`src/rtl/effect_xfade_router.sv`:
```
// Effect-output router for the pedal DSP chain.
// Routes one of NUM_SRC effect outputs to the DAC path. A change of source is
// done as a linear crossfade over 2^FADE_LOG2 samples rather than a hard
// switch, so the change makes no click. Selector codes at or above NUM_SRC are
// ignored. fading and active_sel are registered in step with output_sample:
// each describes the sample that is on the output in the same cycle.
module effect_xfade_router #(
  parameter int WIDTH     = 16,
  parameter int NUM_SRC   = 4,
  parameter int SEL_W     = 3,
  parameter int FADE_LOG2 = 6
) (
  input  logic                     sample_clock,
  input  logic                     reset,
  input  logic [SEL_W-1:0]         selector,
  input  logic [NUM_SRC*WIDTH-1:0] src_samples,
  output logic [WIDTH-1:0]         output_sample,
  output logic                     fading,
  output logic [SEL_W-1:0]         active_sel
);

  localparam int F     = FADE_LOG2;
  // Signed width of the weighted sum: a WIDTH-bit sample times a weight of at
  // most 2^F, plus one bit of headroom for the addition.
  localparam int SUM_W = WIDTH + F + 1;

  localparam logic [SEL_W:0] NUM_SRC_L   = (SEL_W + 1)'(NUM_SRC);
  localparam logic [F-1:0]   CNT_LAST    = '1;
  localparam logic [F-1:0]   CNT_ONE     = F'(1);
  localparam logic [F:0]     FULL_WEIGHT = {1'b1, {F{1'b0}}};

  // Parameter sanity, caught at elaboration.
  if (NUM_SRC < 2) begin : g_bad_num_src
    $error("effect_xfade_router: NUM_SRC must be at least 2");
  end
  if ((1 << SEL_W) < NUM_SRC) begin : g_bad_sel_w
    $error("effect_xfade_router: SEL_W too narrow for NUM_SRC");
  end
  if (FADE_LOG2 < 1) begin : g_bad_fade
    $error("effect_xfade_router: FADE_LOG2 must be at least 1");
  end

  typedef enum logic {
    ST_STEADY = 1'b0,
    ST_FADE   = 1'b1
  } state_t;

  state_t                  state_reg;
  logic [SEL_W-1:0]        sel_q_reg;
  logic [SEL_W-1:0]        cur_reg;
  logic [SEL_W-1:0]        nxt_reg;
  logic [F-1:0]            cnt_reg;
  logic [WIDTH-1:0]        out_reg;
  logic                    fading_reg;
  logic [SEL_W-1:0]        active_reg;

  logic signed [WIDTH-1:0] src_slot [NUM_SRC];
  logic signed [WIDTH-1:0] cur_sample;
  logic signed [WIDTH-1:0] nxt_sample;
  logic                    sel_valid;

  logic [F:0]              w_nxt;
  logic [F:0]              w_cur;
  logic signed [SUM_W-1:0] cur_ext;
  logic signed [SUM_W-1:0] nxt_ext;
  logic signed [SUM_W-1:0] w_cur_ext;
  logic signed [SUM_W-1:0] w_nxt_ext;
  logic signed [SUM_W-1:0] prod_cur;
  logic signed [SUM_W-1:0] prod_nxt;
  logic signed [SUM_W-1:0] mix_sum;
  logic signed [WIDTH-1:0] mix_sample;
  logic                    unused_mix_bits;

  // Unpack the source bus into one signed sample per slot.
  genvar gi;
  generate
    for (gi = 0; gi < NUM_SRC; gi++) begin : g_slot
      assign src_slot[gi] = src_samples[gi*WIDTH +: WIDTH];
    end
  endgenerate

  // Source multiplexers for the settled and the target slot.
  always_comb begin
    cur_sample = '0;
    nxt_sample = '0;
    for (int k = 0; k < NUM_SRC; k++) begin
      if (cur_reg == SEL_W'(k)) begin
        cur_sample = src_slot[k];
      end
      if (nxt_reg == SEL_W'(k)) begin
        nxt_sample = src_slot[k];
      end
    end
  end

  // A registered code is only acted on when it names an existing slot.
  assign sel_valid = ({1'b0, sel_q_reg} < NUM_SRC_L);

  // Crossfade weights: the target gets cnt/2^F, the outgoing source the rest.
  assign w_nxt = {1'b0, cnt_reg};
  assign w_cur = FULL_WEIGHT - w_nxt;

  // Sign-extend the samples, zero-extend the weights, then do a signed
  // multiply-accumulate at full width. The weights sum to 2^F, so the result
  // is a convex combination and always fits back into WIDTH bits.
  assign cur_ext   = {{(F + 1){cur_sample[WIDTH-1]}}, cur_sample};
  assign nxt_ext   = {{(F + 1){nxt_sample[WIDTH-1]}}, nxt_sample};
  assign w_cur_ext = {{WIDTH{1'b0}}, w_cur};
  assign w_nxt_ext = {{WIDTH{1'b0}}, w_nxt};
  assign prod_cur  = cur_ext * w_cur_ext;
  assign prod_nxt  = nxt_ext * w_nxt_ext;
  assign mix_sum   = prod_cur + prod_nxt;

  // Arithmetic shift right by F (floor rounding), taken as a bit slice; the
  // discarded sign bit is redundant because the mix cannot overflow.
  assign mix_sample      = mix_sum[F +: WIDTH];
  assign unused_mix_bits = ^{mix_sum[SUM_W-1], mix_sum[F-1:0]};

  // Routing state machine with registered sample and status outputs.
  always_ff @(posedge sample_clock or negedge reset) begin
    if (!reset) begin
      state_reg  <= ST_STEADY;
      sel_q_reg  <= '0;
      cur_reg    <= '0;
      nxt_reg    <= '0;
      cnt_reg    <= '0;
      out_reg    <= '0;
      fading_reg <= 1'b0;
      active_reg <= '0;
    end else begin
      sel_q_reg <= selector;
      case (state_reg)
        ST_STEADY: begin
          out_reg    <= cur_sample;
          fading_reg <= 1'b0;
          active_reg <= cur_reg;
          if (sel_valid && (sel_q_reg != cur_reg)) begin
            nxt_reg   <= sel_q_reg;
            cnt_reg   <= '0;
            state_reg <= ST_FADE;
          end
        end
        ST_FADE: begin
          // Selector changes are not looked at here; the fade always runs
          // to completion and STEADY re-evaluates afterwards.
          out_reg    <= mix_sample;
          fading_reg <= 1'b1;
          active_reg <= cur_reg;
          cnt_reg    <= cnt_reg + CNT_ONE;
          if (cnt_reg == CNT_LAST) begin
            cur_reg   <= nxt_reg;
            state_reg <= ST_STEADY;
          end
        end
        default: begin
          state_reg <= ST_STEADY;
        end
      endcase
    end
  end

  assign output_sample = out_reg;
  assign fading        = fading_reg;
  assign active_sel    = active_reg;

endmodule

```
`config.mk`:
```
export PLATFORM = asap7
export DESIGN_NAME = effect_xfade_router
export DESIGN_NICKNAME = d
export VERILOG_FILES = /design/src/rtl/effect_xfade_router.sv
export SDC_FILE = /design/constraint.sdc
export NUM_CORES = 1
export LEC_CHECK = 0
export ABC_AREA = 1
export BUFFER_PORTS_ARGS = -buffer_cell BUFx2_ASAP7_75t_R
export CORE_MARGIN = 1.5
export CORE_UTILIZATION = 40
export CORNER = TC
export CTS_BUF_LIST = BUFx4_ASAP7_75t_R BUFx8_ASAP7_75t_R
export CTS_CLUSTER_DIAMETER = 5
export DETAILED_ROUTE_END_ITERATION = 7
export GPL_ROUTABILITY_DRIVEN = 0
export HOLD_SLACK_MARGIN = 6.0
export SYNTH_ARGS = -nofsm -noshare
export SYNTH_HDL_FRONTEND = slang
export SYNTH_SLANG_ARGS = --single-unit
```
`constraint.sdc`:
```
# times in ps, capacitances in fF
create_clock -name sample_clock -period 1075 [get_ports sample_clock]
set_clock_uncertainty 15 [all_clocks]
set_input_delay 215 -clock sample_clock [delete_from_list [all_inputs] [get_ports sample_clock]]
set_output_delay 215 -clock sample_clock [all_outputs]
set_load 1 [all_outputs]
```
`asap7_excerpts/config.mk`:
```
# From asap7/config.mk (excerpt)
# A value set with ?= is a default, which the design's own settings replace.
export DONT_USE_CELLS          = *x1p*_ASAP7* *xp*_ASAP7*
export DONT_USE_CELLS          += SDF* ICG*
export MIN_ROUTING_LAYER       ?= M2
export MIN_CLK_ROUTING_LAYER   ?= M4
export MAX_ROUTING_LAYER       ?= M7
```
`asap7_excerpts/tech.lef`:
```
# From asap7/lef/asap7_tech_1x_201209.lef (excerpt)
LAYER M1
  TYPE ROUTING ;
  DIRECTION VERTICAL ;
  PITCH 0.036 ;
  WIDTH 0.018 ;
END M1
LAYER M2
  TYPE ROUTING ;
  DIRECTION HORIZONTAL ;
  WIDTH 0.018 ;
  PITCH 0.045 0.036 ;
END M2
LAYER M3
  TYPE ROUTING ;
  DIRECTION VERTICAL ;
  PITCH 0.036 ;
  WIDTH 0.018 ;
END M3
LAYER M4
  TYPE ROUTING ;
  DIRECTION HORIZONTAL ;
  PITCH 0.048 ;
  WIDTH 0.024 ;
END M4
LAYER M5
  TYPE ROUTING ;
  DIRECTION VERTICAL ;
  PITCH 0.048 ;
  WIDTH 0.024 ;
END M5
LAYER M6
  TYPE ROUTING ;
  DIRECTION HORIZONTAL ;
  PITCH 0.064 ;
  WIDTH 0.032 ;
END M6
LAYER M7
  TYPE ROUTING ;
  DIRECTION VERTICAL ;
  PITCH 0.064 ;
  WIDTH 0.032 ;
  TYPE ROUTING ;
  DIRECTION VERTICAL ;
END M7
# From asap7/lef/asap7sc7p5t_28_R_1x_220121a.lef (excerpt)
SITE asap7sc7p5t
  CLASS CORE ;
  SIZE 0.054 BY 0.270 ;
END asap7sc7p5t
```
`asap7_excerpts/setRC.tcl`:
```
# From asap7/setRC.tcl (excerpt)
# Resistance in kohm and capacitance in fF, per um of wire. Final timing uses extracted values instead.
set_layer_rc -layer M2 -resistance 4.62311E-02 -capacitance 1.84542E-01
set_layer_rc -layer M3 -resistance 3.63251E-02 -capacitance 1.53955E-01
set_layer_rc -layer M4 -resistance 2.03083E-02 -capacitance 1.89434E-01
set_layer_rc -layer M5 -resistance 1.93005E-02 -capacitance 1.71593E-01
set_layer_rc -layer M6 -resistance 1.18619E-02 -capacitance 1.76146E-01
set_layer_rc -layer M7 -resistance 1.25311E-02 -capacitance 1.47030E-01
set_wire_rc -signal -resistance 3.23151E-02 -capacitance 1.73323E-01
set_wire_rc -clock -resistance 5.13971E-02 -capacitance 1.44549E-01
```
`asap7_excerpts/cells.lib`:
```
/* Excerpt of the cell library that the flow read, with its values unchanged. It holds, for a
   selection of cell families, the type with the most total area after synthesis of the first run.
   Some cells of the worst setup path after layout of the first run are included. Some of that
   path's arcs have their delay table, in full. Of an arc's conditions, only those that set its
   delay on the path are kept. All files have the units and conditions of the first. Everything else
   is left out. */
/* asap7/lib/NLDM/asap7sc7p5t_AO_RVT_TT_nldm_211120.lib.gz */
library (asap7sc7p5t_AO_RVT_TT_nldm_211120) {
  delay_model : table_lookup;
  capacitive_load_unit (1,ff);
  leakage_power_unit : "1pW";
  time_unit : "1ps";
  voltage_unit : "1V";
  nom_temperature : 25;
  nom_voltage : 0.7;
  operating_conditions (PVT_0P7V_25C) {
    process : 1;
    temperature : 25;
    voltage : 0.7;
  }
  lu_table_template (delay_template_7x7_x1) {
    variable_1 : input_net_transition;
    variable_2 : total_output_net_capacitance;
  }
  cell (AOI22x1_ASAP7_75t_R) {
    area : 0.1458;
    pin (Y) {
      direction : output;
      function : "(!A1 * !B1) + (!A1 * !B2) + (!A2 * !B1) + (!A2 * !B2)";
      max_capacitance : 46.08;
      timing () {
        related_pin : "A2";
        timing_sense : negative_unate;
        timing_type : combinational;
        when : "(A1 * !B1 * B2)";
        cell_rise (delay_template_7x7_x1) {
          index_1 ("5, 10, 20, 40, 80, 160, 320");
          index_2 ("0.72, 1.44, 2.88, 5.76, 11.52, 23.04, 46.08");
          values ( \
            "11.3973, 14.3248, 20.0418, 31.2917, 53.6146, 98.1364, 187.098", \
            "12.8441, 15.8025, 21.5058, 32.812, 55.1667, 99.6846, 188.643", \
            "15.9519, 18.8984, 24.661, 35.9569, 58.3573, 102.889, 191.824", \
            "20.5719, 24.5059, 31.2411, 42.7246, 65.1751, 109.65, 198.319", \
            "26.7299, 32.0124, 40.9918, 55.3577, 78.5256, 122.99, 211.499", \
            "35.2731, 42.1857, 54.1904, 73.4535, 103.488, 150.671, 238.938", \
            "47.2682, 56.2948, 71.9605, 97.6858, 137.534, 198.793, 294.836" \
          );
        }
      }
    }
    pin (A1) {
      direction : input;
      capacitance : 1.07125;
      rise_capacitance : 1.07125;
      fall_capacitance : 1.05369;
    }
    pin (A2) {
      direction : input;
      capacitance : 1.20547;
      rise_capacitance : 1.20541;
      fall_capacitance : 1.20547;
    }
    pin (B1) {
      direction : input;
      capacitance : 0.977455;
      rise_capacitance : 0.977455;
      fall_capacitance : 0.976512;
    }
    pin (B2) {
      direction : input;
      capacitance : 1.12135;
      rise_capacitance : 1.10734;
      fall_capacitance : 1.12135;
    }
  }
}
/* asap7/lib/NLDM/asap7sc7p5t_INVBUF_RVT_TT_nldm_220122.lib.gz */
library (asap7sc7p5t_INVBUF_RVT_TT_nldm_211120) {
  cell (INVx1_ASAP7_75t_R) {
    area : 0.04374;
    leakage_power () {
      value : 51.1588;
    }
    pin (Y) {
      direction : output;
      function : "!A";
      max_capacitance : 46.08;
    }
    pin (A) {
      direction : input;
      capacitance : 0.619928;
      rise_capacitance : 0.619928;
      fall_capacitance : 0.619647;
    }
  }
}
/* asap7/lib/NLDM/asap7sc7p5t_SEQ_RVT_TT_nldm_220123.lib */
library (asap7sc7p5t_SEQ_RVT_TT_nldm_220123) {
  cell (DFFASRHQNx1_ASAP7_75t_R) {
    area : 0.37908;
    leakage_power () {
      value : 288.555;
    }
    pin (QN) {
      direction : output;
      function : "IQN";
      max_capacitance : 46.08;
    }
    pin (CLK) {
      direction : input;
      capacitance : 0.462899;
      rise_capacitance : 0.462899;
      fall_capacitance : 0.461096;
    }
    pin (D) {
      direction : input;
      capacitance : 0.561679;
      rise_capacitance : 0.561679;
      fall_capacitance : 0.558755;
    }
    pin (RESETN) {
      direction : input;
      capacitance : 0.73979;
      rise_capacitance : 0.73979;
      fall_capacitance : 0.737324;
    }
    pin (SETN) {
      direction : input;
      capacitance : 1.07945;
      rise_capacitance : 1.07724;
      fall_capacitance : 1.07945;
    }
    ff (IQN,IQNN) {
      clear : "!SETN";
      clocked_on : "CLK";
      next_state : "!D";
      preset : "!RESETN";
    }
  }
}
/* asap7/lib/NLDM/asap7sc7p5t_SIMPLE_RVT_TT_nldm_211120.lib.gz */
library (asap7sc7p5t_SIMPLE_RVT_TT_nldm_211120) {
  lu_table_template (delay_template_7x7_x1) {
    variable_1 : input_net_transition;
    variable_2 : total_output_net_capacitance;
  }
  cell (AND2x2_ASAP7_75t_R) {
    area : 0.08748;
    pin (Y) {
      direction : output;
      function : "(A * B)";
      max_capacitance : 92.16;
      timing () {
        related_pin : "B";
        timing_sense : positive_unate;
        timing_type : combinational;
        cell_rise (delay_template_7x7_x1) {
          index_1 ("5, 10, 20, 40, 80, 160, 320");
          index_2 ("1.44, 2.88, 5.76, 11.52, 23.04, 46.08, 92.16");
          values ( \
            "19.3874, 22.9997, 29.2926, 41.028, 63.9819, 109.645, 200.823", \
            "21.042, 24.6474, 30.9179, 42.684, 65.5665, 111.298, 202.421", \
            "24.0901, 27.6689, 33.958, 45.7099, 68.6626, 114.338, 205.529", \
            "29.1856, 32.8519, 39.2134, 50.9233, 73.883, 119.549, 210.757", \
            "35.9253, 39.6315, 46.0417, 57.8838, 80.9535, 126.654, 217.862", \
            "44.7857, 48.6958, 55.1477, 66.9493, 90.0904, 136.087, 227.247", \
            "55.5272, 59.9823, 66.7524, 78.5316, 101.355, 147.208, 238.648" \
          );
        }
      }
    }
    pin (A) {
      direction : input;
      capacitance : 0.483326;
      rise_capacitance : 0.483326;
      fall_capacitance : 0.470103;
    }
    pin (B) {
      direction : input;
      capacitance : 0.526322;
      rise_capacitance : 0.526025;
      fall_capacitance : 0.526322;
    }
  }
  cell (FAx1_ASAP7_75t_R) {
    area : 0.20412;
    leakage_power () {
      value : 212.189;
    }
    pin (CON) {
      direction : output;
      function : "(!A * !B) + (!A * !CI) + (!B * !CI)";
      max_capacitance : 46.08;
    }
    pin (SN) {
      direction : output;
      function : "(A * B * !CI) + (A * !B * CI) + (!A * B * CI) + (!A * !B * !CI)";
      max_capacitance : 46.08;
    }
    pin (A) {
      direction : input;
      capacitance : 1.82696;
      rise_capacitance : 1.82329;
      fall_capacitance : 1.82696;
    }
    pin (B) {
      direction : input;
      capacitance : 1.99671;
      rise_capacitance : 1.99586;
      fall_capacitance : 1.99671;
    }
    pin (CI) {
      direction : input;
      capacitance : 1.49446;
      rise_capacitance : 1.4923;
      fall_capacitance : 1.49446;
    }
  }
  cell (NOR2x1_ASAP7_75t_R) {
    area : 0.08748;
    leakage_power () {
      value : 82.0628;
    }
    pin (Y) {
      direction : output;
      function : "(!A * !B)";
      max_capacitance : 46.08;
    }
    pin (A) {
      direction : input;
      capacitance : 1.00136;
      rise_capacitance : 0.963743;
      fall_capacitance : 1.00136;
    }
    pin (B) {
      direction : input;
      capacitance : 1.01718;
      rise_capacitance : 1.01718;
      fall_capacitance : 1.01471;
    }
  }
  cell (XOR2x1_ASAP7_75t_R) {
    area : 0.17496;
    pin (Y) {
      direction : output;
      function : "(A * !B) + (!A * B)";
      max_capacitance : 46.08;
      timing () {
        related_pin : "A";
        timing_sense : positive_unate;
        timing_type : combinational;
        when : "!B";
        cell_fall (delay_template_7x7_x1) {
          index_1 ("5, 10, 20, 40, 80, 160, 320");
          index_2 ("0.72, 1.44, 2.88, 5.76, 11.52, 23.04, 46.08");
          values ( \
            "22.7864, 24.7863, 28.1198, 33.7224, 43.6956, 62.6645, 100.07", \
            "24.0572, 26.0569, 29.4054, 35.0159, 44.995, 63.9771, 101.44", \
            "26.6104, 28.6239, 31.9587, 37.5857, 47.5796, 66.5601, 104.014", \
            "31.2756, 33.2903, 36.6917, 42.2852, 52.2467, 71.2231, 108.682", \
            "38.1039, 40.2698, 43.8331, 49.706, 59.9939, 79.1314, 116.459", \
            "48.0274, 50.3862, 54.1987, 60.3702, 70.9122, 90.1642, 127.797", \
            "62.6256, 65.3163, 69.4612, 76.2373, 87.1686, 106.471, 144.08" \
          );
        }
      }
    }
    pin (A) {
      direction : input;
      capacitance : 1.519;
      rise_capacitance : 1.519;
      fall_capacitance : 1.50278;
    }
    pin (B) {
      direction : input;
      capacitance : 1.52258;
      rise_capacitance : 1.52258;
      fall_capacitance : 1.4808;
    }
  }
  cell (XOR2x2_ASAP7_75t_R) {
    area : 0.16038;
    leakage_power () {
      value : 239.295;
    }
    pin (Y) {
      direction : output;
      function : "(A * !B) + (!A * B)";
      max_capacitance : 92.16;
    }
    pin (A) {
      direction : input;
      capacitance : 0.920837;
      rise_capacitance : 0.839147;
      fall_capacitance : 0.920837;
    }
    pin (B) {
      direction : input;
      capacitance : 0.972031;
      rise_capacitance : 0.972031;
      fall_capacitance : 0.964337;
    }
  }
}
```
The excerpt's cells in the synthesized netlist of the first run
{"cell_type": "FAx1", "count": 153, "total_area_um2": 31.230}
{"cell_type": "NOR2x1", "count": 177, "total_area_um2": 15.484}
{"cell_type": "INVx1", "count": 333, "total_area_um2": 14.565}
{"cell_type": "DFFASRHQNx1", "count": 36, "total_area_um2": 13.647}
{"cell_type": "XOR2x2", "count": 75, "total_area_um2": 12.028}
{"cell_type": "AND2x2", "count": 76, "total_area_um2": 6.648}
{"cell_type": "AOI22x1", "count": 21, "total_area_um2": 3.062}
{"cell_type": "XOR2x1", "count": 2, "total_area_um2": 0.350}
{"cell_type": "types not in the excerpt (32)", "count": 355, "total_area_um2": 36.960}
{"cell_type": "all cells", "count": 1228, "total_area_um2": 133.976}

Worst setup path after layout of the first run, arc by arc
With extracted wires. A load is pins plus wire; the timer also models wire resistance, so a delay can differ from the table's value at that load.
{"block": "layout_launch", "path_kind": "input-to-reg", "input_arrival_ps": 215.0}
{"cell_type": "BUFx12f", "pins": "A -> Y", "edge_in_out": "rise -> rise", "wire_delay_in_ps": 0.2, "input_transition_ps": 0.7, "fanout": 2, "load_cap_fF": 1.44, "cell_delay_ps": 11.7, "out_arrival_ps": 226.9}
{"cell_type": "AND3x1", "pins": "B -> Y", "edge_in_out": "rise -> rise", "wire_delay_in_ps": 0.2, "input_transition_ps": 5.9, "fanout": 1, "load_cap_fF": 1.14, "cell_delay_ps": 25.3, "out_arrival_ps": 252.4}
{"cell_type": "NOR2x1", "pins": "A -> Y", "edge_in_out": "rise -> fall", "wire_delay_in_ps": 0.1, "input_transition_ps": 17.1, "fanout": 2, "load_cap_fF": 2.04, "cell_delay_ps": 17.3, "out_arrival_ps": 269.8}
{"cell_type": "NAND2x1", "pins": "A -> Y", "edge_in_out": "fall -> rise", "wire_delay_in_ps": 0.3, "input_transition_ps": 20.5, "fanout": 2, "load_cap_fF": 1.90, "cell_delay_ps": 20.7, "out_arrival_ps": 290.8}
{"cell_type": "AND2x2", "pins": "A -> Y", "edge_in_out": "rise -> rise", "wire_delay_in_ps": 0.3, "input_transition_ps": 25.8, "fanout": 2, "load_cap_fF": 2.86, "cell_delay_ps": 27.8, "out_arrival_ps": 318.9}
{"cell_type": "FAx1", "pins": "B -> SN", "edge_in_out": "rise -> fall", "wire_delay_in_ps": 0.2, "input_transition_ps": 18.3, "fanout": 1, "load_cap_fF": 0.73, "cell_delay_ps": 40.8, "out_arrival_ps": 359.9}
{"cell_type": "INVx1", "pins": "A -> Y", "edge_in_out": "fall -> rise", "wire_delay_in_ps": 0.1, "input_transition_ps": 26.9, "fanout": 1, "load_cap_fF": 1.65, "cell_delay_ps": 18.0, "out_arrival_ps": 378.0}
{"cell_type": "FAx1", "pins": "CI -> SN", "edge_in_out": "rise -> fall", "wire_delay_in_ps": 0.1, "input_transition_ps": 21.4, "fanout": 1, "load_cap_fF": 0.74, "cell_delay_ps": 41.7, "out_arrival_ps": 419.8}
{"cell_type": "INVx1", "pins": "A -> Y", "edge_in_out": "fall -> rise", "wire_delay_in_ps": 0.0, "input_transition_ps": 27.1, "fanout": 1, "load_cap_fF": 2.09, "cell_delay_ps": 20.0, "out_arrival_ps": 439.8}
{"cell_type": "FAx1", "pins": "A -> SN", "edge_in_out": "rise -> fall", "wire_delay_in_ps": 0.2, "input_transition_ps": 25.1, "fanout": 1, "load_cap_fF": 0.91, "cell_delay_ps": 46.9, "out_arrival_ps": 486.9}
{"cell_type": "INVx1", "pins": "A -> Y", "edge_in_out": "fall -> rise", "wire_delay_in_ps": 0.1, "input_transition_ps": 32.0, "fanout": 1, "load_cap_fF": 1.85, "cell_delay_ps": 20.4, "out_arrival_ps": 507.5}
{"cell_type": "FAx1", "pins": "A -> SN", "edge_in_out": "rise -> fall", "wire_delay_in_ps": 0.1, "input_transition_ps": 24.6, "fanout": 1, "load_cap_fF": 0.71, "cell_delay_ps": 43.0, "out_arrival_ps": 550.6}
{"cell_type": "[11 not listed]"}
{"cell_type": "AO21x1", "pins": "A1 -> Y", "edge_in_out": "rise -> rise", "wire_delay_in_ps": 0.0, "input_transition_ps": 14.7, "fanout": 1, "load_cap_fF": 0.62, "cell_delay_ps": 18.5, "out_arrival_ps": 824.9}
{"cell_type": "AO21x1", "pins": "A1 -> Y", "edge_in_out": "rise -> rise", "wire_delay_in_ps": 0.0, "input_transition_ps": 10.6, "fanout": 2, "load_cap_fF": 1.27, "cell_delay_ps": 20.5, "out_arrival_ps": 845.4}
{"cell_type": "AND2x2", "pins": "B -> Y", "edge_in_out": "rise -> rise", "wire_delay_in_ps": 0.1, "input_transition_ps": 16.2, "fanout": 2, "load_cap_fF": 1.91, "cell_delay_ps": 24.0, "out_arrival_ps": 869.6}
{"cell_type": "INVx2", "pins": "A -> Y", "edge_in_out": "rise -> fall", "wire_delay_in_ps": 0.1, "input_transition_ps": 14.0, "fanout": 1, "load_cap_fF": 1.38, "cell_delay_ps": 8.1, "out_arrival_ps": 877.8}
{"cell_type": "AOI22x1", "pins": "A2 -> Y", "edge_in_out": "fall -> rise", "wire_delay_in_ps": 0.1, "input_transition_ps": 8.2, "fanout": 2, "load_cap_fF": 1.49, "cell_delay_ps": 15.4, "out_arrival_ps": 893.3}
{"cell_type": "AND3x1", "pins": "A -> Y", "edge_in_out": "rise -> rise", "wire_delay_in_ps": 0.1, "input_transition_ps": 29.2, "fanout": 2, "load_cap_fF": 1.71, "cell_delay_ps": 33.2, "out_arrival_ps": 926.6}
{"cell_type": "AO21x2", "pins": "A2 -> Y", "edge_in_out": "rise -> rise", "wire_delay_in_ps": 0.3, "input_transition_ps": 21.8, "fanout": 4, "load_cap_fF": 3.02, "cell_delay_ps": 29.2, "out_arrival_ps": 956.1}
{"cell_type": "AND3x1", "pins": "B -> Y", "edge_in_out": "rise -> rise", "wire_delay_in_ps": 0.4, "input_transition_ps": 19.0, "fanout": 1, "load_cap_fF": 1.05, "cell_delay_ps": 27.8, "out_arrival_ps": 984.4}
{"cell_type": "NOR2x1", "pins": "B -> Y", "edge_in_out": "rise -> fall", "wire_delay_in_ps": 0.0, "input_transition_ps": 15.5, "fanout": 2, "load_cap_fF": 1.56, "cell_delay_ps": 13.7, "out_arrival_ps": 998.2}
{"cell_type": "OA21x2", "pins": "A2 -> Y", "edge_in_out": "fall -> fall", "wire_delay_in_ps": 0.1, "input_transition_ps": 17.0, "fanout": 1, "load_cap_fF": 1.54, "cell_delay_ps": 27.5, "out_arrival_ps": 1025.8}
{"cell_type": "XOR2x1", "pins": "A -> Y", "edge_in_out": "fall -> fall", "wire_delay_in_ps": 0.1, "input_transition_ps": 11.6, "fanout": 1, "load_cap_fF": 0.99, "cell_delay_ps": 25.2, "out_arrival_ps": 1051.1}
{"cell_type": "OAI21x1", "pins": "A2 -> Y", "edge_in_out": "fall -> rise", "wire_delay_in_ps": 0.1, "input_transition_ps": 13.1, "fanout": 1, "load_cap_fF": 0.67, "cell_delay_ps": 12.2, "out_arrival_ps": 1063.4}
{"block": "layout_capture", "arrival_ps": 1063.5, "required_ps": 1100.4, "setup_slack_ps": 37.0}

==> impl_metrics.csv, run 1 <==
group,metric,value,unit
timing,rsz0062_at_grt,"true",
finish,post-route-util,45.96,%
detailed_routing,vias,10310,
clocking,cts_inserted_buffers,5,
detailed_routing,vias_per_cell,6.683,
worst_setup_path,cp.arrival,1063,ps
synthesis,synthCells,1228,
clocking,clk_latency,60,ps
grt,grt_pass1_wl,5339,um
synthesis,synth_cell_types,40,
timing,min_period,1038,ps
finish,area.growth.synth_to_final,13.28,%
clocking,cts_tree,"done",
die,io_pins,89,
clocking,cts_max_level,2,
worst_setup_path,critical_path_class,"in2reg",
finish,largest_reg_flops,16,
timing,tightest_slew,178.5,ps
worst_setup_path,reg2reg_setup_slack,52,ps
min_path,hold_path_class,"reg2reg",
timing,maxSlewViolCount,0,
worst_setup_path,worstReg2RegStart,"nxt_reg[2]$_DFFE_PN0P_",
clocking,cts.sinks,36,
finish,drive_gt1_share,27.77,%
synthesis,synth_warnings,1,
synthesis,yosys.area_share.simple,25.07,%
synthesis,synth-compound-area-share,16.07,%
timing,max_slew_margin,44.22,%
timing,fin_crit_sh,96.56,%
timing,setup_viol,0,
worst_setup_path,crit_buf_inv,9,
die,coreArea,330.2,um^2
grt,grt_overflow_total,0,
clocking,clockBufferDepth,2,
die,rows,67,
synthesis,synth_area_per_cell,0.1091,um^2
worst_setup_path,critPathRequiredTime,1100,ps
worst_setup_path,start_kind,"primary input",
synthesis,seq_area_frac_synth,10.19,%
synthesis,syn_area,134.0,um^2
synthesis,ys_async_sr_fraction,100.0,%
clocking,cts_root_buf,"BUFx4",
die,start_util,40.58,%
grt,grt_usage,9.303,%
clocking,cts_hold_buf,0,
detailed_routing,firstDrtPassIters,4,
detailed_routing,ant_nets,0,
finish,n_antenna_cell,0,
die,dieArea,453.7,um^2
place,portBuffers,88,
detailed_routing,wl,3457,um
worst_setup_path,path_max_fanout,4,
min_path,min_to,"fading$_DFF_PN0_",
min_path,hp-start,"state_reg$_DFF_PN0_",
worst_setup_path,slowest_delay,62,ps
timing,fmax,0.9634,GHz
finish,fin_nets,1629,
outcome,status,"finished clean",
synthesis,ys.flop_type,"DFFASRHQNx1",
place,place_ws,-35.05,ps
synthesis,synth-xor-area-share,11.29,%
die,die_w,21.30,um
finish,layout_commonest_cell,"INVx1",
timing,setup_ws,36.96,ps
detailed_routing,wl_m2,1137,um
detailed_routing,drtIter0Drc,228,
worst_setup_path,crit_path_end_kind,"register",
synthesis,synthAdderAreaFrac,23.51,%
synthesis,ys_seq_elements,36,
place,dp_hpwl,3044,um
detailed_routing,drt-wirelength-per-cell,2.242,um
worst_setup_path,path_delay_family,"adder cells",
grt,grt_max_degree,37,
worst_setup_path,cp_slowest_cell,"FAx1",
detailed_routing,drc,0,
detailed_routing,wl_m3,1813,um
worst_setup_path,rr_worst_depth,32,
synthesis,synth_comb_area_leader,"simple AND/OR/NAND/NOR gates",
min_path,min_path_cells,1,
place,dp_cells,1524,
clocking,clk_pin_slew,26,ps
timing,hold_violations,0,
detailed_routing,m4RoutedLength,393,um
run,maxCapViolations,0,
worst_setup_path,r2r_end,"output_sample[15]$_DFF_PN0_",
grt,grt_pass1_vias,9740,
finish,final_cell_mix,"INVx1 (332), NOR2x1 (174), FAx1 (153), BUFx3 (87), BUFx2 (86)",
die,fp.dieH,21.30,um
finish,final_cells,1542,
==> cells in the mapped netlist, types with 2 or more instances <==
library cell	instances	area, um^2
AO221x1	8	1.166
XOR2x2	75	12.03
XOR2x1	2	0.3499
OR2x2	4	0.3499
NOR3x1	2	0.3208
OA21x2	8	0.8165
OAI21x1	24	2.799
AOI21x1	16	1.866
AOI221x1	2	0.4082
OR3x1	2	0.1750
BUFx6f	3	0.4374
DFFASRHQNx1	36	13.65
OAI22x1	2	0.2916
INVx1	333	14.57
NAND2x1	79	6.911
AO21x1	52	4.549
MAJx2	2	0.2624
AO32x1	25	2.916
AO22x1	25	3.281
NOR2x2	3	0.4374
BUFx4f	3	0.3499
INVx3	2	0.1458
XNOR2x2	16	2.566
FAx1	153	31.23
AND2x2	76	6.648
AND3x1	22	1.925
NAND3x1	5	0.8019
AOI22x1	21	3.062
BUFx2	31	2.260
NAND2x2	2	0.2916
INVx2	7	0.4082
BUFx3	3	0.2624
NOR2x1	177	15.48
==> metal layers <==
layer  track usage (%)  vias to the layer above
M2               20.36                     5849
M4               2.569                      104
M5               1.716                        4
M1                   -                     3652
M7                   0                        -
M6                   0                        0
M3               20.28                      696
==> metrics by stage <==
step | TNS [ps] | instance area, um^2 | hold slack [ps]
after floorplan | -4.419 | 135.6 | 55.84
after global placement | -33.41 | 149.6 | 42.79
after detailed placement | -48.16 | 149.6 | 43.44
after CTS | 0 | 150.3 | 41.96
after global routing | -8.290 | 151.8 | 43.38
final | 0 | 151.8 | 41.22
==> what timing repair did <==
action                                  in CTS  in global routing
endpoints found under the hold margin        0                  0
gates resized for setup                      0                 13
setup buffers                                0                 10
endpoints found under the setup margin       0                  2
==> kinds of logic after synthesis <==
group / Yosys count
compound gates: 185
xor+xnor: 94
fa+ha+maj: 155
buf+inv: 383
flops: 36
other cells: 1
simple gates: 374
==> area by class of cell <==
type,count,area (um^2)
clock buffer,5,0.5103
clock inverter,3,0.2187
fill,1817,178.4
inverter,343,15.25
multi-input combinational,808,102.0
sequential,36,13.65
tap,134,3.907
tie,36,1.575
timing repair buffer,177,14.70
==> how the worst max path moves through the flow <==
stage                            from                          end  slack [ps]  cells after the start
2_1_floorplan         src_samples[33]  output_sample[15]$_DFF_PN0_          -4                     33
6_report              src_samples[49]  output_sample[15]$_DFF_PN0_          37                     34
3_3_place_gp           src_samples[5]  output_sample[15]$_DFF_PN0_         -28                     31
4_1_cts        cur_reg[0]$_DFFE_PN0P_  output_sample[15]$_DFF_PN0_          23                     32
5_1_grt               src_samples[49]  output_sample[15]$_DFF_PN0_          -8                     34
3_5_place_dp          src_samples[33]  output_sample[15]$_DFF_PN0_         -35                     34
Power of run 1 is left out: the tool's default activity adds up to more than one toggle a clock period on the data nets, which glitch-free logic cannot reach.
==> run 2, diff against run 1 <==
--- a/config.mk
+++ b/config.mk
@@ -7,7 +7,7 @@
 export LEC_CHECK = 0
 export ABC_AREA = 1
 export BUFFER_PORTS_ARGS = -buffer_cell BUFx2_ASAP7_75t_R
-export CORE_MARGIN = 1.5
+export CORE_MARGIN = 1
 export CORE_UTILIZATION = 40
 export CORNER = TC
 export CTS_BUF_LIST = BUFx4_ASAP7_75t_R BUFx8_ASAP7_75t_R
==> run 2 against run 1 <==
Flip-flop and latch count is the same. Fmax grew 0.83%. Register-to-register slack lost 3 ps. Design area shrank 1.3%. Sequential share of layout area grew 0.12 points. Worst setup slack gained 8.6 ps. Die area shrank 9.2%. Non-clock buffer count shrank 21. Hold slack gained 12 ps. Via count shrank 1.1%. Critical endpoint unchanged.
==> impl_metrics.csv, run 2 (synthesis results as in run 1) <==
group,metric,value,unit
clocking,cts.sinks,36,
die,io_pins,89,
finish,fillers,1773,
grt,grt_usage,10.35,%
finish,fin_nets,1608,
worst_setup_path,crit_top_cell,"INVx1",
grt,grt_pass1_wl,5301,um
detailed_routing,drc,0,
timing,max_slew_margin,40.68,%
finish,final_cell_mix,"INVx1 (333), NOR2x1 (173), FAx1 (153), BUFx2 (88), NAND2x1 (79)",
clocking,cts_inserted_buffers,5,
grt,grt_max_degree,37,
detailed_routing,m4RoutedLength,340,um
finish,drive_gt1_share,26.84,%
detailed_routing,ant_nets,0,
worst_setup_path,slowest_delay,65,ps
detailed_routing,drt-wirelength-per-cell,2.233,um
die,fp.dieH,20.30,um
finish,final_cells,1520,
clocking,clk_pin_slew,25,ps
worst_setup_path,cp_slowest_cell,"FAx1",
detailed_routing,wl_m2,1138,um
run,maxCapViolations,0,
clocking,cts_tree,"done",
clocking,cts_max_level,2,
worst_setup_path,start_kind,"primary input",
place,portBuffers,88,
timing,min_period,1029,ps
timing,tightest_slew,189.8,ps
die,start_util,40.58,%
die,rows,67,
worst_setup_path,critical_path_class,"in2reg",
die,dieArea,412.1,um^2
worst_setup_path,path_max_fanout,5,
grt,grt_overflow_total,0,
timing,fmax,0.9714,GHz
grt,grt_pass1_vias,9921,
min_path,hold_path_class,"reg2reg",
finish,n_antenna_cell,0,
timing,maxSlewViolCount,0,
timing,fin_worst_hold_slack,53.06,ps
die,coreArea,330.2,um^2
detailed_routing,firstDrtPassIters,4,
place,dp_hpwl,2986,um
clocking,cts_root_buf,"BUFx4",
detailed_routing,wl_m3,1816,um
place,dp_cells,1509,
detailed_routing,wl,3394,um
detailed_routing,vias,10190,
timing,tns,0,ps
die,die_w,20.30,um
worst_setup_path,crit_path_end_kind,"register",
clocking,clockBufferDepth,2,
finish,area.growth.synth_to_final,11.83,%
clocking,clk_latency,60,ps
detailed_routing,drtIter0Drc,162,
timing,setup_viol,0,
worst_setup_path,critPathRequiredTime,1097,ps
detailed_routing,vias_per_cell,6.704,
timing,fin_crit_sh,95.76,%
worst_setup_path,cp.arrival,1051,ps
timing,hold_violations,0,
clocking,cts_hold_buf,0,
finish,layout_commonest_cell,"INVx1",
outcome,status,"finished clean",
finish,largest_reg_flops,16,
run 2: final timing paths:
path                       slack, ps  cells past startpoint                          end                   start
max                               46                     31  output_sample[15]$_DFF_PN0_         src_samples[21]
min                               53                      2      active_sel[0]$_DFF_PN0_  cur_reg[0]$_DFFE_PN0P_
max reg2reg                       49                     31  output_sample[15]$_DFF_PN0_  nxt_reg[2]$_DFFE_PN0P_
min reg2reg                       53                      2      active_sel[0]$_DFF_PN0_  cur_reg[0]$_DFFE_PN0P_
max in group asynchronous        833                      1       cur_reg[0]$_DFFE_PN0P_                   reset
min in group asynchronous        165                      1             fading$_DFF_PN0_                   reset
run 2: what timing repair did:
item,CTS,global route
gates resized for setup,0,8
setup buffers,0,4
endpoints found under the setup margin,0,3
run 2: metrics by stage:
stage | cell area (um^2) | util [%] | setup slack [ps]
2_1_floorplan | 135.6 | - | -4.419
3_3_place_gp | 148.3 | 44.92 | -26.00
3_5_place_dp | 148.3 | 44.92 | -27.03
4_1_cts | 149.2 | 45.18 | 10.11
5_1_grt | 149.8 | 45.38 | -0.3033
6_report | 149.8 | 45.38 | 45.54
run 2: area by class of cell:
type                       count  area, um^2  area share (%)
inverter                     343       15.24           10.17
clock buffer                   7      0.8602          0.5742
tie                           36       1.575           1.051
timing repair buffer         156       12.54           8.369
multi-input combinational    808       102.1           68.12
sequential                    36       13.65           9.109
tap                          134       3.907           2.608
run 2: metal layers:
| metal | vias to the layer above | track usage, % | part of all wire [%] |
|---|---|---|---|
| M1 | 3608 | - | - |
| M2 | 5885 | 22.70 | 34 |
| M3 | 612 | 23.03 | 54 |
| M4 | 85 | 2.346 | 10 |
| M5 | 0 | 1.734 | 2.9 |
| M6 | 0 | 0 | 0 |
| M7 | - | 0 | 0 |
run 2: worst max-delay path, delay by kind of cell:
kind                       cells  cell delay [ps]
and+or+nand+nor                6              131
xor gates and xnor gates       1               25
adders and majority gates      7              331
AOI/OAI and AO/OA              7              160
buffers and inverters         10              185
Power of run 2 is left out for the same reason.
==> run 3, diff against run 2 <==
--- a/config.mk
+++ b/config.mk
@@ -5,7 +5,6 @@
 export SDC_FILE = /design/constraint.sdc
 export NUM_CORES = 1
 export LEC_CHECK = 0
-export ABC_AREA = 1
 export BUFFER_PORTS_ARGS = -buffer_cell BUFx2_ASAP7_75t_R
 export CORE_MARGIN = 1
 export CORE_UTILIZATION = 40
==> run 3 against run 2 <==
Flip-flop and latch count is the same. Synthesized cell count decreased by 2.9%. Die area increased by 1.0%. Core utilization rose by 1.7 points. Register-to-register slack worse by 35 ps.
==> impl_metrics.csv, run 3 <==
group,metric,value,unit
synthesis,synth_area_per_cell,0.1136,um^2
die,coreArea,332.1,um^2
clocking,clk_pin_slew,24,ps
clocking,cts_tree,"done",
grt,grt_usage,10.30,%
worst_setup_path,start_kind,"primary input",
clocking,cts_hold_buf,0,
finish,fin_nets,1622,
finish,post-route-util,47.07,%
synthesis,yosys.area.top_type,"FAx1",
synthesis,synth_cell_types,43,
worst_setup_path,critical_path_class,"in2reg",
detailed_routing,vias,10510,
worst_setup_path,crit_path_end_kind,"register",
die,fp.dieH,20.41,um
worst_setup_path,cp-endpoint,"output_sample[15]$_DFF_PN0_",
grt,grt_max_degree,40,
synthesis,syn_area,135.5,um^2
worst_setup_path,slowest_delay,60,ps
clocking,cts_root_buf,"BUFx4",
die,die_w,20.41,um
clocking,cts.sinks,36,
timing,fin_crit_sh,99.95,%
worst_setup_path,path_max_fanout,5,
synthesis,synth_top_area_share,23.05,%
timing,tns,0,ps
finish,n_antenna_cell,0,
die,rows,67,
synthesis,seq_area_frac_synth,10.07,%
synthesis,ys_async_sr_fraction,100.0,%
finish,final_cell_mix,"INVx1 (299), FAx1 (153), BUFx3 (126), NOR2x1 (123), BUFx2 (82)",
detailed_routing,drt-wirelength-per-cell,2.218,um
detailed_routing,vias_per_cell,6.848,
synthesis,ys_top_cells_by_count,"INVx1 (300), FAx1 (153), NOR2x1 (123)",
outcome,status,"finished clean",
timing,hold_violations,0,
detailed_routing,ant_nets,0,
synthesis,yosysMostFrequentCell,"INVx1",
detailed_routing,drc,0,
timing,max_slew_margin,40.53,%
clocking,clockBufferDepth,2,
place,dp_hpwl,2891,um
die,dieArea,416.4,um^2
detailed_routing,wl_m3,1790,um
clocking,cts_inserted_buffers,5,
grt,grt_pass1_vias,9959,
finish,drive_gt1_share,38.69,%
synthesis,ys.flop_type,"DFFASRHQNx1",
synthesis,synth_warnings,1,
worst_setup_path,reg2reg_setup_slack,14,ps
worst_setup_path,cp_slowest_cell,"FAx1",
synthesis,synthCells,1193,
finish,area.growth.synth_to_final,15.37,%
synthesis,ys_top_cells_by_area,"FAx1 (23%), DFFASRHQNx1 (10%), INVx1 (9.7%), XNOR2x2 (8.8%), NOR2x1 (7.9%)",
timing,fmax,0.9307,GHz
worst_setup_path,r2r_end,"output_sample[15]$_DFF_PN0_",
worst_setup_path,critPathRequiredTime,1114,ps
place,portBuffers,88,
finish,layout_commonest_cell,"INVx1",
die,io_pins,89,
timing,setup_viol,0,
run,maxCapViolations,0,
worst_setup_path,worstReg2RegStart,"nxt_reg[1]$_DFFE_PN0P_",
timing,min_period,1074,ps
worst_setup_path,rr_worst_depth,29,
timing,rsz0062_at_grt,"true",
timing,tightest_slew,190.3,ps
detailed_routing,drtIter0Drc,250,
worst_setup_path,crit_top_cell,"FAx1",
clocking,clk_latency,59,ps
grt,grt_pass1_wl,5355,um
detailed_routing,wl,3404,um
synthesis,ys_seq_elements,36,
detailed_routing,m4RoutedLength,358,um
clocking,cts_max_level,2,
finish,largest_reg_flops,16,
worst_setup_path,cp-startpoint,"src_samples[34]",
min_path,hold_path_class,"reg2reg",
detailed_routing,firstDrtPassIters,4,
die,start_util,40.80,%
detailed_routing,wl_m2,1208,um
grt,grt_overflow_total,0,
worst_setup_path,cp.arrival,1113,ps
timing,maxSlewViolCount,0,
run 3: cell count changes after synthesis, sizes merged, moves of 30 or more:
| cell | before | now |
|---|---|---|
| INV | 343 | 304 |
| NOR2 | 180 | 123 |
| OR2 | 4 | 65 |
| XOR2 | 77 | 32 |
| NAND2 | 81 | 39 |
| OR3 | 2 | 34 |
| AND2 | 77 | 47 |
| XNOR2 | 17 | 75 |
run 3: cell type report:
class	count	area, um^2
clock buffers	6	0.6853
fillers	1818	175.8
tie cells	36	1.575
clock inverters	2	0.1166
multi-input cells	798	104.2
inverters	304	13.38
well taps	134	3.907
flip-flops and latches	36	13.65
repair buffers	219	18.84
run 3: cells by family (layout without fill, tap and decap cells):
| kind of cell | Yosys count | in the layout | synth area share, % |
|---|---|---|---|
| AO/OA/AOI/OAI | 169 | 169 | 16.17 |
| XOR/XNOR | 107 | 107 | 12.67 |
| adder cells (fa/ha/maj) | 179 | 179 | 25.56 |
| buffers and inverters | 358 | 531 | 13.05 |
| flip-flops | 36 | 36 | 10.07 |
| other | 1 | 36 | 0.03228 |
| AND/OR/NAND/NOR | 343 | 343 | 22.43 |
run 3: how the worst min path moves through the flow:
| stage | from | endpoint | slack, ps | cells past startpoint |
|---|---|---|---|---|
| finish | cur_reg[1]$_DFFE_PN0P_ | active_sel[1]$_DFF_PN0_ | 55 | 1 |
| global placement | cur_reg[1]$_DFFE_PN0P_ | active_sel[1]$_DFF_PN0_ | 55 | 1 |
| global route | cur_reg[1]$_DFFE_PN0P_ | active_sel[1]$_DFF_PN0_ | 57 | 1 |
| CTS | cur_reg[1]$_DFFE_PN0P_ | active_sel[1]$_DFF_PN0_ | 54 | 1 |
| floorplan | cur_reg[1]$_DFFE_PN0P_ | active_sel[1]$_DFF_PN0_ | 44 | 1 |
| detailed placement | cur_reg[1]$_DFFE_PN0P_ | active_sel[1]$_DFF_PN0_ | 55 | 1 |
run 3: stage by stage:
step                hold WS, ps  area, um^2  setup slack (ps)  std cells
detailed placement        54.95       154.3            -76.63       1519
finish                    54.65       156.3            0.5655       1535
global placement          55.07       154.3            -64.40       1519
global route              57.16       156.3            -38.37       1535
CTS                       54.02       155.2            -1.144       1529
floorplan                 44.40       137.1            -31.95       1228
run 3: repair_timing:
action                     in CTS  in global routing
pin swaps                       8                  9
setup buffers                   2                  6
cloned                          0                  0
setup endpoints to repair       1                  3
resized for setup               0                 15
run 3: routing by layer:
layer / share of wire, % / global-route usage [%]
M2: 35 / 23.26
M7: 0 / 0
M5: 1.4 / 1.116
M4: 11 / 2.906
M6: 0 / 0
M3: 53 / 22.38
run 3: critical path, delay by kind of cell:
kind	cells	cell delay, ps
AOI/OAI and AO/OA	5	144
buffers and inverters	8	161
and+or+nand+nor	6	154
xor gates and xnor gates	3	101
adders and majority gates	9	333
Power of run 3 is left out for the same reason.
